**src/rtl/csr_reg_bank.sv**
```systemverilog
// CSR bank behind the generic bus request port: CTRL (RW), STATUS (W1C + hw set), ID (RO), scratch (RW).
// Request sampled at edge N gives a one-cycle bus_ready in cycle N+1; a held request is ignored until it drops.
module csr_reg_bank #(
    parameter int                    ADDR_WIDTH = 3,
    parameter int                    DATA_WIDTH = 32,
    parameter int                    NUM_REGS   = 8,
    parameter logic [DATA_WIDTH-1:0] ID_VALUE   = 32'hC5A0_0001
) (
    input  logic                    clk,
    input  logic                    rst,
    input  logic                    o_bus_req,
    input  logic                    o_bus_req_is_wr,
    input  logic [ADDR_WIDTH-1:0]   o_bus_addr,
    input  logic [DATA_WIDTH-1:0]   o_bus_wr_data,
    input  logic [DATA_WIDTH/8-1:0] o_bus_wr_biten,
    output logic                    bus_ready,
    output logic [DATA_WIDTH-1:0]   bus_rd_data,
    output logic                    bus_err,
    input  logic [DATA_WIDTH-1:0]   hw_set,
    output logic [DATA_WIDTH-1:0]   ctrl_o,
    output logic                    irq_o
);
    localparam int NB         = DATA_WIDTH / 8;
    localparam int CTRL_IDX   = 0;
    localparam int STATUS_IDX = 1;
    localparam int ID_IDX     = 2;
    localparam logic [ADDR_WIDTH:0] NUM_REGS_W = (ADDR_WIDTH + 1)'(NUM_REGS);

    typedef enum logic [1:0] {IDLE, RESP, WAIT_DROP} state_t;

    state_t                  state_q;
    logic [DATA_WIDTH-1:0]   regs_q [NUM_REGS];
    logic [DATA_WIDTH-1:0]   regs_d [NUM_REGS];
    logic [DATA_WIDTH-1:0]   byte_mask;
    logic [DATA_WIDTH-1:0]   w1c_mask;
    logic [DATA_WIDTH-1:0]   rd_val;
    logic                    access_err;
    logic                    commit;
    logic                    wr_ok;

    always_comb begin
        byte_mask = '0;
        for (int b = 0; b < NB; b++) begin
            byte_mask[8*b +: 8] = {8{o_bus_wr_biten[b]}};
        end
        access_err = ({1'b0, o_bus_addr} >= NUM_REGS_W) ||
                     (o_bus_req_is_wr && (o_bus_addr == ADDR_WIDTH'(ID_IDX)));
        commit = (state_q == IDLE) && o_bus_req;
        wr_ok  = commit && o_bus_req_is_wr && !access_err;

        rd_val = '0;
        for (int i = 0; i < NUM_REGS; i++) begin
            if (o_bus_addr == ADDR_WIDTH'(i)) begin
                rd_val = (i == ID_IDX) ? ID_VALUE : regs_q[i];
            end
        end

        w1c_mask = '0;
        for (int i = 0; i < NUM_REGS; i++) begin
            regs_d[i] = regs_q[i];
            if (wr_ok && (o_bus_addr == ADDR_WIDTH'(i))) begin
                if (i == STATUS_IDX) begin
                    w1c_mask = o_bus_wr_data & byte_mask;
                end else begin
                    regs_d[i] = (regs_q[i] & ~byte_mask) | (o_bus_wr_data & byte_mask);
                end
            end
        end
        // hw_set is applied after the clear so a coincident set wins.
        regs_d[STATUS_IDX] = (regs_q[STATUS_IDX] & ~w1c_mask) | hw_set;
        regs_d[ID_IDX]     = '0;
    end

    always_ff @(posedge clk) begin
        if (rst) begin
            state_q     <= IDLE;
            bus_ready   <= 1'b0;
            bus_rd_data <= '0;
            bus_err     <= 1'b0;
            for (int i = 0; i < NUM_REGS; i++) begin
                regs_q[i] <= '0;
            end
        end else begin
            for (int i = 0; i < NUM_REGS; i++) begin
                regs_q[i] <= regs_d[i];
            end
            case (state_q)
                IDLE: begin
                    if (commit) begin
                        state_q     <= RESP;
                        bus_ready   <= 1'b1;
                        bus_err     <= access_err;
                        bus_rd_data <= (!o_bus_req_is_wr && !access_err) ? rd_val : '0;
                    end
                end
                RESP: begin
                    bus_ready   <= 1'b0;
                    bus_rd_data <= '0;
                    bus_err     <= 1'b0;
                    state_q     <= o_bus_req ? WAIT_DROP : IDLE;
                end
                WAIT_DROP: begin
                    if (!o_bus_req) begin
                        state_q <= IDLE;
                    end
                end
                default: state_q <= IDLE;
            endcase
        end
    end

    assign ctrl_o = regs_q[CTRL_IDX];
    assign irq_o  = |(regs_q[STATUS_IDX] & regs_q[CTRL_IDX]);

endmodule

```
**config.mk**
```make
export PLATFORM = ihp-sg13g2
export DESIGN_NAME = csr_reg_bank
export DESIGN_NICKNAME = d
export VERILOG_FILES = /design/src/rtl/csr_reg_bank.sv
export SDC_FILE = /design/constraint.sdc
export NUM_CORES = 1
export LEC_CHECK = 0
export ABC_AREA = 1
export CORE_MARGIN = 20
export CORE_UTILIZATION = 62
export CTS_BUF_LIST = sg13g2_buf_4 sg13g2_buf_8
export CTS_CLUSTER_DIAMETER = 40
export DETAILED_ROUTE_END_ITERATION = 8
export DONT_BUFFER_PORTS = 1
export GPL_ROUTABILITY_DRIVEN = 0
export PLACE_DENSITY = 0.89
export REMOVE_ABC_BUFFERS = 1
export SLEW_MARGIN = 20
export SYNTH_ARGS = -nofsm -noshare
export SYNTH_HDL_FRONTEND = slang
export SYNTH_SLANG_ARGS = --single-unit
```
**constraint.sdc**
```tcl
create_clock -name clk -period 1.37 [get_ports clk]
set_input_delay 0.274 -clock clk [delete_from_list [all_inputs] [get_ports clk]]
set_output_delay 0.274 -clock clk [all_outputs]
set_load 0.01 [all_outputs]
```
# After elaboration in Yosys (flattened, before gate mapping)
# Memories as Yosys holds them, arrays and structs flattened.
# Index checks and enable logic that the tools add are counted.
# word_totals
register_bits	36
ram_bits	256
inputBits	75
wordCells	99
output_inout_bits	67
latchBits	0
rom_bits	0
n_memories	1
# classes
n_reduce_logical	20
order_cmp	0
n_eq_ne	11
shifts	0
addsub	0
div	0
mux	37
bitwise	26
n_mul	0
# mem_list
name	depth	word_bits	read_ports	rd_clocked_by_memory_dff	write_ports	line	rtl
regs_q	8	32	7	0	8	32	logic [DATA_WIDTH-1:0] regs_q [NUM_REGS];
# op_table
operator	n
two-way mux 32 bit	25
AND 32 bit	9
bitwise OR 32 bit	7
NOT 32 bit	2
case mux 32 bit (2 select lines)	1
OR reduction 32 bit	1
equality test 3 bit, second input constant	4
logical AND 1 bit	12
bitwise OR 1 bit	8
equality test 3 x 2 -> 1 bit, second input constant	2
two-way mux 2 bit	3
case mux 2 bit (3 select lines)	1
two-way mux 1 bit	5
!= test 2 bit, second input constant	2
case mux 1 bit (2 select lines)	2
AND reduction 2 bit	2
equality test 3 x 1 -> 1 bit, second input constant	1
logical NOT 3 bit	1
equality test 2 x 1 -> 1 bit, second input constant	1
equality test 2 bit, second input constant	1
logical NOT 1 bit	2
logical NOT 2 bit	1
nonzero test 2 bit	1

# Depth between registers and ports, before layout
# Gate-level depths: netlist of run 1.
# depth
word_depth	12
ltp_mapped	11

# Worst setup path after synthesis of run 1
# No wires, ideal clock.
# synth_timing
path_type	input-to-reg
startpoint	input port o_bus_addr[1]
endpoint	memory regs_q[7][4], in the netlist regs_q[1][100]
required_time_ns	1.239
t_arrival_ns	0.962
setup_slack_ns	0.277
setup_ns	0.131
stages	9
n_path_buf	3
path_cell_list	buf_8 nand2_2 nor2b_1 buf_2 nor2b_2 nand2_2 buf_4 nor2_1 nor3_2
# synth_rtl
element	line	rtl
start, declared	13	input logic [ADDR_WIDTH-1:0] o_bus_addr,
end, declared	32	

==> metrics.md, run 1 <==
| Metric | Value |
|---|---|
| Crit. path cell count | 7 |
| WL/cell | 28.77 µm |
| Layout Area Growth over Synthesis | 14.87% |
| Via density | roughly 6 |
| Setup clock skew after layout | 0.01257 ns |
| Full die area | 61320 µm² |
| Share of cells above drive strength 1 | 0.2099 |
| Simple-Gate Fraction of Synth Area | 0.4016 |
| Status | finished, violations left |
| Mux cell area share after synthesis | 0 |
| Initial Util | 0.6314 |
| Largest family of logic cells by synthesized area | simple AND/OR/NAND/NOR gates |
| First-pass GRT wire length | 92690 µm |
| Port Buffer Count | 0 |
| DRC | 0 |
| Xor-xnor portion of the synthesized cell area | 0 |
| Final nets | 2163 |
| Skew-Pair Late Insertion Delay | 0.30 ns |
| Final setup viols | 1 |
| Leak | 919.1 nW |
| Crit. End Element | output pin |
| Root buf cell | buf_8 |
| CTS tree | built |
| Fin crit share | 1.106 |
| Grt total ovfl | 0 |
| Failing checks | setup timing |
| Routed WL | 61290 µm |
| RSZ-0062 raised after global routing | yes |
| CTS HTree Levels | 3 |
| Worst-Margin Slew | around 0.25 ns |
| Clk slew on worst S/H paths | 0.03 ns |
| Max incr delay on CP | 0.21 ns |
| Sequential share of the synthesized area | 0.4766 |
| Final antenna-violating net count | 0 |
| N_diodes | 0 |
| Avg Cell Area, Syn | 14.91 µm² |
| Max-slew violation count | 0 |
| Power Density | 583.8 nW/µm² |
| Fin crit period | 1.515 ns |
| Max-Slew Margin vs Limit | 0.8995 |
| Crit-path cells | nand2_2 > o21ai_1 > nor4_2 > buf_2 > nand4_1 > buf_2 > buf_8 |
| Io pins | ~140 |
| Post-DP HPWL | between 40000 and 50000 µm |
| Final Hold Viols | 0 |
| 1st-pass router iterations | 5 |
| Synthesized instance count | 1793 |
| CP delay by family, top | buffers and inverters |
| Slowest cell on the critical path | dfrbpq_2 |
| Max-cap violations | 0 |
| CTS Buf Count | 58 |
| Min-Delay Path Class | input pin to flip-flop |
| Chip Height | 247.6 µm |
| Core Rows | between 50 and 60 |
| DP Worst Slack | -0.08986 ns |
| Kind of critical path | flip-flop to output pin |
| Dpl cell area | ~28000 µm² |
| PnR Total Power | 17.92 mW |
| Via count | 12780 |
| Hold buffers post-CTS | 0 |
| Max Buffers Root-to-Sink | 3 |
| Vias in the first global route | around 12000 |
| Largest net degree at the start of global routing | ~260 |
| Final WS setup | -0.1446 ns |
| Synth warn | 1 |
| CP Max Fanout | 2 |
| Synth top area share | 0.4766 |
| Tap cells | 0 |
| Worst R2R Path Depth | 11 |
| GR Util All Layers | 0.1301 |
| # clock sinks | 260 |
| Worst Path Required | approximately 1.1 ns |
| CP bufs+invs | 3 |
| Distinct cells, synth | 24 |
| Core ar. | 42330 µm² |
| Die width | 247.6 µm |
| Maximum vdd drop | 38340 µV |
| Synth top area cells | dfrbpq_1 (48%), nor2_1 (12%), nor3_2 (12%) |
| Mapped cell area | 26730 µm² |
| Seq cells post-synth | 260 |
| Max-fanout violation count | 0 |
| Worst Path Arrival | 1.24 ns |
| Worst path most repeated cell | buf_2 |
| Max Freq | ~660 MHz |
| Initial DRC count | 979 |
| Largest area contributor in the netlist | dfrbpq_1 |
| Hold depth | 1 |
| CP Launch Type | flip-flop |
| Initial antenna violation count | 0 |
| Final instance area | 30700 µm² |
| Compound-gate portion of the synthesized area | 0.03741 |
==> registers in the layout, summed over array words and instances (netlist names) <==
name	cells
regs_q	224
state_q	2
bus_err	1
bus_ready	1
bus_rd_data	32
==> synthesized netlist by cell type, drive strengths merged <==
cell    number
nor2b       31
nor2       449
nand4        6
nand3      122
nor3       194
o21ai       43
nor4         1
tiehi        1
a21oi       66
inv         74
a22oi        1
buf        173
nand2      371
dfrbpq     260
nand2b       1
==> layer usage <==
metal	global-route usage	vias up	wire length [µm]
Metal3	0.1914	579	25580
Metal5	0	-	78
Metal2	0.3400	5925	31490
Metal4	0.006049	9	4146
Metal1	-	6262	-
==> cells in the final DEF, fill, tap and decap left out, types with 4 or more instances in the layout <==
cell | netlist | routed
a21oi_1 | 66 | 66
nor2b_2 | 4 | 4
buf_4 | 25 | 12
inv_1 | 49 | 51
nor2_2 | 7 | 9
nor3_2 | 193 | 193
tiehi | 1 | 260
o21ai_1 | 43 | 43
nand4_1 | 6 | 6
inv_8 | 24 | 25
buf_1 | 110 | 75
dfrbpq_1 | 260 | 254
nor2b_1 | 27 | 27
nand2_1 | 341 | 336
nand2_2 | 30 | 35
buf_8 | 2 | 95
nand3_1 | 122 | 122
inv_2 | 0 | 12
dfrbpq_2 | 0 | 6
buf_2 | 36 | 45
inv_4 | 1 | 10
nor2_1 | 442 | 440
==> final cells by class <==
type                    count  area [µm²]
clock buffers              78        1840
clock inverters            24       206.8
fillers                  1892       11630
inverters                  74       720.3
multi-input cells        1285       11770
flip-flops and latches    260       12750
tie cells                 260        1887
repair buffers            149        1528
==> repair_timing <==
| action | 4_1_cts | 5_1_grt |
|---|---|---|
| setup endpoints to repair | 15 | 156 |
| resized for setup | 13 | 9 |
| setup buffers | 4 | 11 |
| pin swaps | 9 | 10 |
==> final timing paths <==
check,startpoint,endpoint,slack (ns)
setup / recovery,regs_q[0][47]$_SDFF_PP0_,irq_o,-0.14
hold / removal,rst,bus_rd_data[28]$_SDFFE_PP0P_,0.07
setup reg to reg,state_q[1]$_SDFFE_PP0P_,regs_q[1][16]$_SDFFE_PP0P_,0.10
hold reg to reg,state_q[1]$_SDFFE_PP0P_,state_q[1]$_SDFFE_PP0P_,0.31
==> power breakdown <==
part           switching (mW)  internal, mW
combinational           0.406         0.179
sequential             0.0683          10.4
clock                    2.56          4.28
total                    3.03          14.9
==> through the flow <==
stage                     hold slack (ns)  std cells  TNS (ns)    util
after CTS                         0.06157       2120   -0.1696  0.7212
after detailed placement           0.2947       2014   -0.9407  0.6707
final                             0.07043       2130   -0.1446  0.7253
after global routing              0.04812       2130   -0.2595  0.7253
after global placement             0.2824       2014  -0.05419  0.6707
after floorplan                    0.2712       1879    -58.85       -
==> cells by family after synthesis <==
kind of cell    count (synthesis)
other cells                     1
compound gates                110
buf+inv                       247
simple gates                 1175
flops                         260
Note: power is estimated with default switching activity, not from simulation.
==> inputs of run 2 (changes only) <==
==> constraint.sdc (replaced) <==
create_clock -name clk -period 1.37 [get_ports clk]
set_input_delay 0.0685 -clock clk [delete_from_list [all_inputs] [get_ports clk]]
set_output_delay 0.0685 -clock clk [all_outputs]
set_load 0.01 [all_outputs]
==> metrics.md, run 2 (synthesized netlist as in run 1, its figures left out) <==
| Metric | Value |
|---|---|
| Biggest register | regs_q |
| Skew-Pair Late Insertion Delay | 0.30 ns |
| Fin Hold WS | -0.09430 ns |
| Max-Slew Margin vs Limit | 0.8107 |
| Max Buffers Root-to-Sink | 3 |
| Core ar. | 42330 µm² |
| Full die area | 61320 µm² |
| DP Worst Slack | -0.008295 ns |
| Fin crit period | 1.376 ns |
| Root buf cell | buf_8 |
| Max-cap violations | 0 |
| CTS tree | built |
| Initial DRC count | around 1100 |
| CP delay by family, top | simple AND/OR/NAND/NOR gates |
| Metal2 wire length | 32350 µm |
| Most common cell after layout, fill and taps aside | nor2_1 |
| Slowest cell on the critical path | dfrbpq_2 |
| Grt total ovfl | 0 |
| Die width | 247.6 µm |
| Min-Delay Path Class | input pin to flip-flop |
| Tap cells | 0 |
| First-pass GRT wire length | roughly 96000 µm |
| Max Freq | 726.7 MHz |
| Most frequent cells in the layout | nor2_1 (442), nand2_1 (337), tiehi (260) |
| Kind of critical path | flip-flop to output pin |
| Max-fanout violation count | 0 |
| Setup clock skew after layout | 0.01189 ns |
| Leak | between 800 and 900 nW |
| Initial antenna violation count | 0 |
| Fill cell count | around 1800 |
| Max-slew violation count | 0 |
| RSZ-0062 raised after global routing | yes |
| Routed WL | 64100 µm |
| CTS Buf Count | 60 |
| Largest net degree at the start of global routing | 224 |
| Worst Path Required | 1.30 ns |
| Vias in the first global route | 12730 |
| # clock sinks | 260 |
| Maximum vdd drop | 10840 µV |
| # placed instances | 1996 |
| Final nets | 2225 |
| Layout Area Growth over Synthesis | 17.92% |
| Io pins | 142 |
| CTS HTree Levels | 3 |
| CP bufs+invs | 3 |
| Final setup viols | 1 |
| Crit-path cells | nand2_2 > o21ai_1 > nor4_2 > buf_2 > nand4_1 > buf_2 > buf_8 |
| Max incr delay on CP | 0.20 ns |
| WL/cell | between 20 and 30 µm |
| 1st-pass router iterations | 5 |
| Status | finished, violations left |
| Clk slew on worst S/H paths | 0.03 ns |
| Via density | between 6 and 7 |
| Port Buffer Count | 0 |
| Failing checks | hold timing, setup timing |
| Final antenna-violating net count | 0 |
| Power Density | 569.8 nW/µm² |
| Worst Path Arrival | 1.31 ns |
| Core Rows | 54 |
| Worst path most repeated cell | buf_2 |
| GR Util All Layers | 0.1346 |
| CP Max Fanout | 3 |
| Initial Util | 0.6314 |
| Worst-Margin Slew | 0.4747 ns |
| WL Metal4 | between 5000 and 6000 µm |
| Crit. End Element | output pin |
| Final WS setup | -0.006073 ns |
| Metal3 WL | 26280 µm |
| Via count | 13250 |
| Non-filler cells, final | roughly 2200 |
| DRC | 0 |
| Post-DP HPWL | 44230 µm |
| Chip Height | 247.6 µm |
| CP Launch Type | flip-flop |
| Max FFs per register | 224 |
| Largest regs | regs_q (224), bus_rd_data (32), state_q (2) |
| Share of cells above drive strength 1 | 0.1860 |
| N_diodes | 0 |
| Fin crit share | 1.004 |
| Final Hold Viols | 47 |
| PnR Total Power | 17.96 mW |
run 2: changes by cell type in the layout (fill, tap and decap cells not counted), moves of 2 or more:
cell / previous run / this run
dlygate4sd3_1: 0 / 76
buf_2: 45 / 23
buf_8: 95 / 77
buf_1: 75 / 92
inv_1: 51 / 57
buf_4: 12 / 16
inv_2: 12 / 14
nor2_1: 440 / 442
nor2_2: 9 / 7
run 2: final cells by class:
| type | instances | area [µm²] | share of cell area |
|---|---|---|---|
| clock buffers | 75 | 1769 | 0.05613 |
| tie cells | 260 | 1887 | 0.05988 |
| repair buffers | 209 | 2397 | 0.07605 |
| multi-input cells | 1285 | 11760 | 0.3731 |
| inverters | 74 | 716.7 | 0.02274 |
| flip-flops and latches | 260 | 12750 | 0.4045 |
| clock inverters | 31 | 239.5 | 0.007600 |
run 2: timing repair:
item,in CTS,in global routing
pin swaps,2,10
setup buffers,0,8
setup endpoints to repair,1,47
gates resized for setup,7,15
hold buffers,75,1
hold endpoints to repair,235,1
run 2: power breakdown:
part / internal, mW / total, mW / switching (mW)
sequential: 10.4 / 10.5 / 0.0741
clock: 4.14 / 6.66 / 2.53
combinational: 0.270 / 0.795 / 0.524
run 2: through the flow:
| stage | setup TNS [ns] | util | cell area (µm²) | hold slack, ns |
|---|---|---|---|---|
| floorplan | -35.43 | - | 27070 | 0.1212 |
| global placement | 0 | 0.6628 | 28050 | 0.1784 |
| detailed placement | -0.008295 | 0.6628 | 28050 | 0.1793 |
| CTS | 0 | 0.7398 | 31310 | 0.001366 |
| global route | -0.05580 | 0.7446 | 31510 | 0.005555 |
| finish | -0.006073 | 0.7446 | 31510 | -0.09430 |
run 2: path summary, 6_finish.rpt:
| path | from | to | cells after the start | slack (ns) |
|---|---|---|---|---|
| worst min-delay path | rst | regs_q[1][29]$_SDFFE_PP0P_ | 1 | -0.09 |
| worst min register to register | regs_q[0][57]$_SDFF_PP0_ | regs_q[0][57]$_SDFF_PP0_ | 2 | 0.31 |
| worst max-delay path | regs_q[0][47]$_SDFF_PP0_ | irq_o | 7 | -0.006 |
| worst max register to register | state_q[1]$_SDFFE_PP0P_ | regs_q[1][69]$_SDFFE_PP0P_ | 10 | 0.08 |
run 2: metal layers:
metal,global-route usage,vias up,part of all wire
Metal4,0.01075,8,0.085
Metal2,0.3512,6094,0.50
Metal5,0,-,0.00081
Metal1,-,6396,-
Metal3,0.1949,748,0.41
==> inputs of run 3 (changes only) <==
--- a/config.mk
+++ b/config.mk
@@ -5,7 +5,6 @@
 export SDC_FILE = /design/constraint.sdc
 export NUM_CORES = 1
 export LEC_CHECK = 0
-export ABC_AREA = 1
 export CORE_MARGIN = 20
 export CORE_UTILIZATION = 62
 export CTS_BUF_LIST = sg13g2_buf_4 sg13g2_buf_8
@@ -13,7 +12,7 @@
 export DETAILED_ROUTE_END_ITERATION = 8
 export DONT_BUFFER_PORTS = 1
 export GPL_ROUTABILITY_DRIVEN = 0
-export PLACE_DENSITY = 0.89
+export PLACE_DENSITY = 0.9
 export REMOVE_ABC_BUFFERS = 1
 export SLEW_MARGIN = 20
 export SYNTH_ARGS = -nofsm -noshare
==> metrics.md, run 3 <==
| Metric | Value |
|---|---|
| Commonest cells post-synth | nand2_1 (366), dfrbpq_1 (260), a21oi_1 (230) |
| Max-slew violation count | 0 |
| Die width | between 200 and 250 µm |
| Tap cells | 0 |
| # placed instances | 1608 |
| Io pins | between 100 and 150 |
| Core Rows | 51 |
| Synth warn | 1 |
| Post-DP HPWL | 39930 µm |
| Distinct cells, synth | 33 |
| Non-filler cells, final | 1790 |
| Setup clock skew after layout | 0.01236 ns |
| Via count | 11660 |
| Final antenna-violating net count | 0 |
| Fin Hold WS | -0.05828 ns |
| Full die area | 56230 µm² |
| Seq cells post-synth | 260 |
| WL Metal4 | 5418 µm |
| Sequential share of the synthesized area | 0.5287 |
| Dpl cell area | 25100 µm² |
| Chip Height | 237.1 µm |
| Power Density | about 620 nW/µm² |
| Worst-Margin Slew | 0.5584 ns |
| Final Hold Viols | 80 |
| Fin crit period | roughly 1.3 ns |
| Root buf cell | buf_8 |
| DRC | 0 |
| GR Util All Layers | 0.1336 |
| Initial Util | 0.6351 |
| Seq pwr share | 0.596 |
| CP bufs+invs | 2 |
| NetSw | 2.979 mW |
| CTS tree | built |
| Most frequent cells in the layout | nand2_1 (366), tiehi (260), dfrbpq_1 (259) |
| Min-Delay Path Class | input pin to flip-flop |
| Synth top area cells | dfrbpq_1 (53%), nand2_1 (11%), a21oi_1 (8.7%) |
| Final instance area | 28480 µm² |
| Kind of critical path | flip-flop to flip-flop |
| Compound-gate portion of the synthesized area | 0.1443 |
| CP delay by family, top | simple AND/OR/NAND/NOR gates |
| CP Launch Type | flip-flop |
| # clock sinks | 260 |
| Share of cells above drive strength 1 | 0.08511 |
| Initial antenna violation count | 0 |
| Leak | ~780 nW |
| Skew-Pair Late Insertion Delay | 0.30 ns |
| Hold Crit Start | rst |
| Clk slew on worst S/H paths | 0.03 ns |
| Port Buffer Count | 0 |
| Vias in the first global route | between 10000 and 15000 |
| Metal2 wire length | 28430 µm |
| CTS Buf Count | 57 |
| Most common cell after layout, fill and taps aside | nand2_1 |
| Largest regs | regs_q (224), bus_rd_data (32), state_q (2) |
| RSZ-0062 raised after global routing | no |
| PnR Total Power | 17.58 mW |
| Fin crit share | 0.9496 |
| Switching share of power | 0.1694 |
| Largest family of logic cells by synthesized area | simple AND/OR/NAND/NOR gates |
| Max-Slew Margin vs Limit | 0.7773 |
| Max Buffers Root-to-Sink | 3 |
| Routed WL | 59170 µm |
| Max-fanout violation count | 5 |
| First-pass GRT wire length | 85020 µm |
| Slowest cell on the critical path | dfrbpq_1 |
| Via density | 6.511 |
| Top-count cell post-synth | nand2_1 |
| Worst flop-to-flop path startpoint | state_q[1]$_SDFFE_PP0P_ |
| CP Max Fanout | 8 |
| Simple-Gate Fraction of Synth Area | 0.1810 |
| Max incr delay on CP | 0.22 ns |
| Crit. End Element | flip-flop |
| Failing checks | hold timing, fanout limit |
| Synthesized instance count | between 1000 and 1500 |
| Largest area contributor in the netlist | dfrbpq_1 |
| Crit path from | state_q[1]$_SDFFE_PP0P_ |
| CTS HTree Levels | 3 |
| Top FF cell, synth | dfrbpq_1 |
| Final setup viols | 0 |
| Xor-xnor portion of the synthesized cell area | 0.0006025 |
| Grt total ovfl | 0 |
| Largest net degree at the start of global routing | 176 |
| Layout Area Growth over Synthesis | 18.19% |
| Mux cell area share after synthesis | 0.07885 |
| Comb pwr share | 0.046 |
| Mapped cell area | ~24000 µm² |
| Final nets | 1826 |
| Worst Path Arrival | 1.46 ns |
| Internal | 14.60 mW |
| Initial DRC count | between 900 and 1000 |
| Synth top area share | 0.5287 |
| Avg Cell Area, Syn | 16.62 µm² |
| Max Freq | 768.7 MHz |
| Maximum vdd drop | 18970 µV |
| Metal3 WL | 25120 µm |
| Core ar. | 37940 µm² |
| Biggest register | regs_q |
| Crit-path cells | inv_1 > nand4_1 > buf_2 > nor2_2 > nand2_1 > a21oi_1 |
| WL/cell | approximately 33 µm |
| Max FFs per register | around 220 |
| Status | finished, violations left |
| Max-cap violations | 0 |
| Worst Path Required | 1.53 ns |
| Clk pwr share | 0.358 |
| 1st-pass router iterations | 5 |
[run 3: metrics by stage]
step | setup WS (ns) | TNS (ns) | util | hold slack (ns)
2_1_floorplan | -0.2932 | -2.656 | - | 0.1212
3_3_place_gp | 0.05834 | 0 | 0.6617 | 0.1777
3_5_place_dp | 0.01275 | 0 | 0.6617 | 0.1831
4_1_cts | 0.005308 | 0 | 0.7394 | -0.1061
5_1_grt | 0.001470 | 0 | 0.7501 | -0.06231
6_report | 0.06908 | 0 | 0.7506 | -0.05828
[run 3: path summary, 6_finish.rpt]
| check | slack [ns] | depth (start not counted) | endpoint |
|---|---|---|---|
| min reg2reg | 0.30 | 2 | regs_q[1][23]$_SDFFE_PP0P_ |
| max | 0.07 | 6 | regs_q[1][118]$_SDFFE_PP0P_ |
| min | -0.06 | 2 | regs_q[0][3]$_SDFFE_PP0P_ |
| max reg2reg | 0.07 | 6 | regs_q[1][118]$_SDFFE_PP0P_ |
[run 3: layout make-up]
type / count / area, µm²
clock buffer: 70 / 1651
multi-input combinational: 998 / 9771
inverter: 16 / 88.91
tie: 260 / 1887
sequential: 260 / 12740
clock inverter: 24 / 201.4
antenna: 4 / 21.77
fill: 1571 / 9460
timing repair buffer: 158 / 2119
[run 3: cell families (layout without fill, tap and decap cells)]
| group | after synthesis | in the layout |
|---|---|---|
| xor+xnor | 1 | 1 |
| buf+inv | 191 | 268 |
| simple gates | 550 | 550 |
| compound gates | 361 | 361 |
| other cells | 1 | 264 |
| mux | 86 | 86 |
| flops | 260 | 260 |
[run 3: power by group through the flow]
stage / Combinational [mW] / Sequential [mW] / Clock, mW
after CTS: 0.691 / 10.5 / 6.26
after global placement: 0.481 / 10.6 / 0
after floorplan: 0.366 / 10.5 / 0
after global routing: 0.877 / 10.5 / 6.57
after detailed placement: 0.497 / 10.6 / 0
final: 0.813 / 10.5 / 6.29
[run 3: per-layer routing]
metal   track usage  vias up  share of wire
Metal5            0        -         0.0033
Metal4      0.01297       26          0.092
Metal3       0.2022      676           0.42
Metal2       0.3345     5453           0.48
Metal1            -     5500              -
[run 3: timing repair]
action | CTS | global route
endpoints found under the hold margin | 235 | 18
hold buffers | 67 | 9
resized for setup | 0 | 18
setup buffers | 0 | 7
endpoints found under the setup margin | 0 | 162
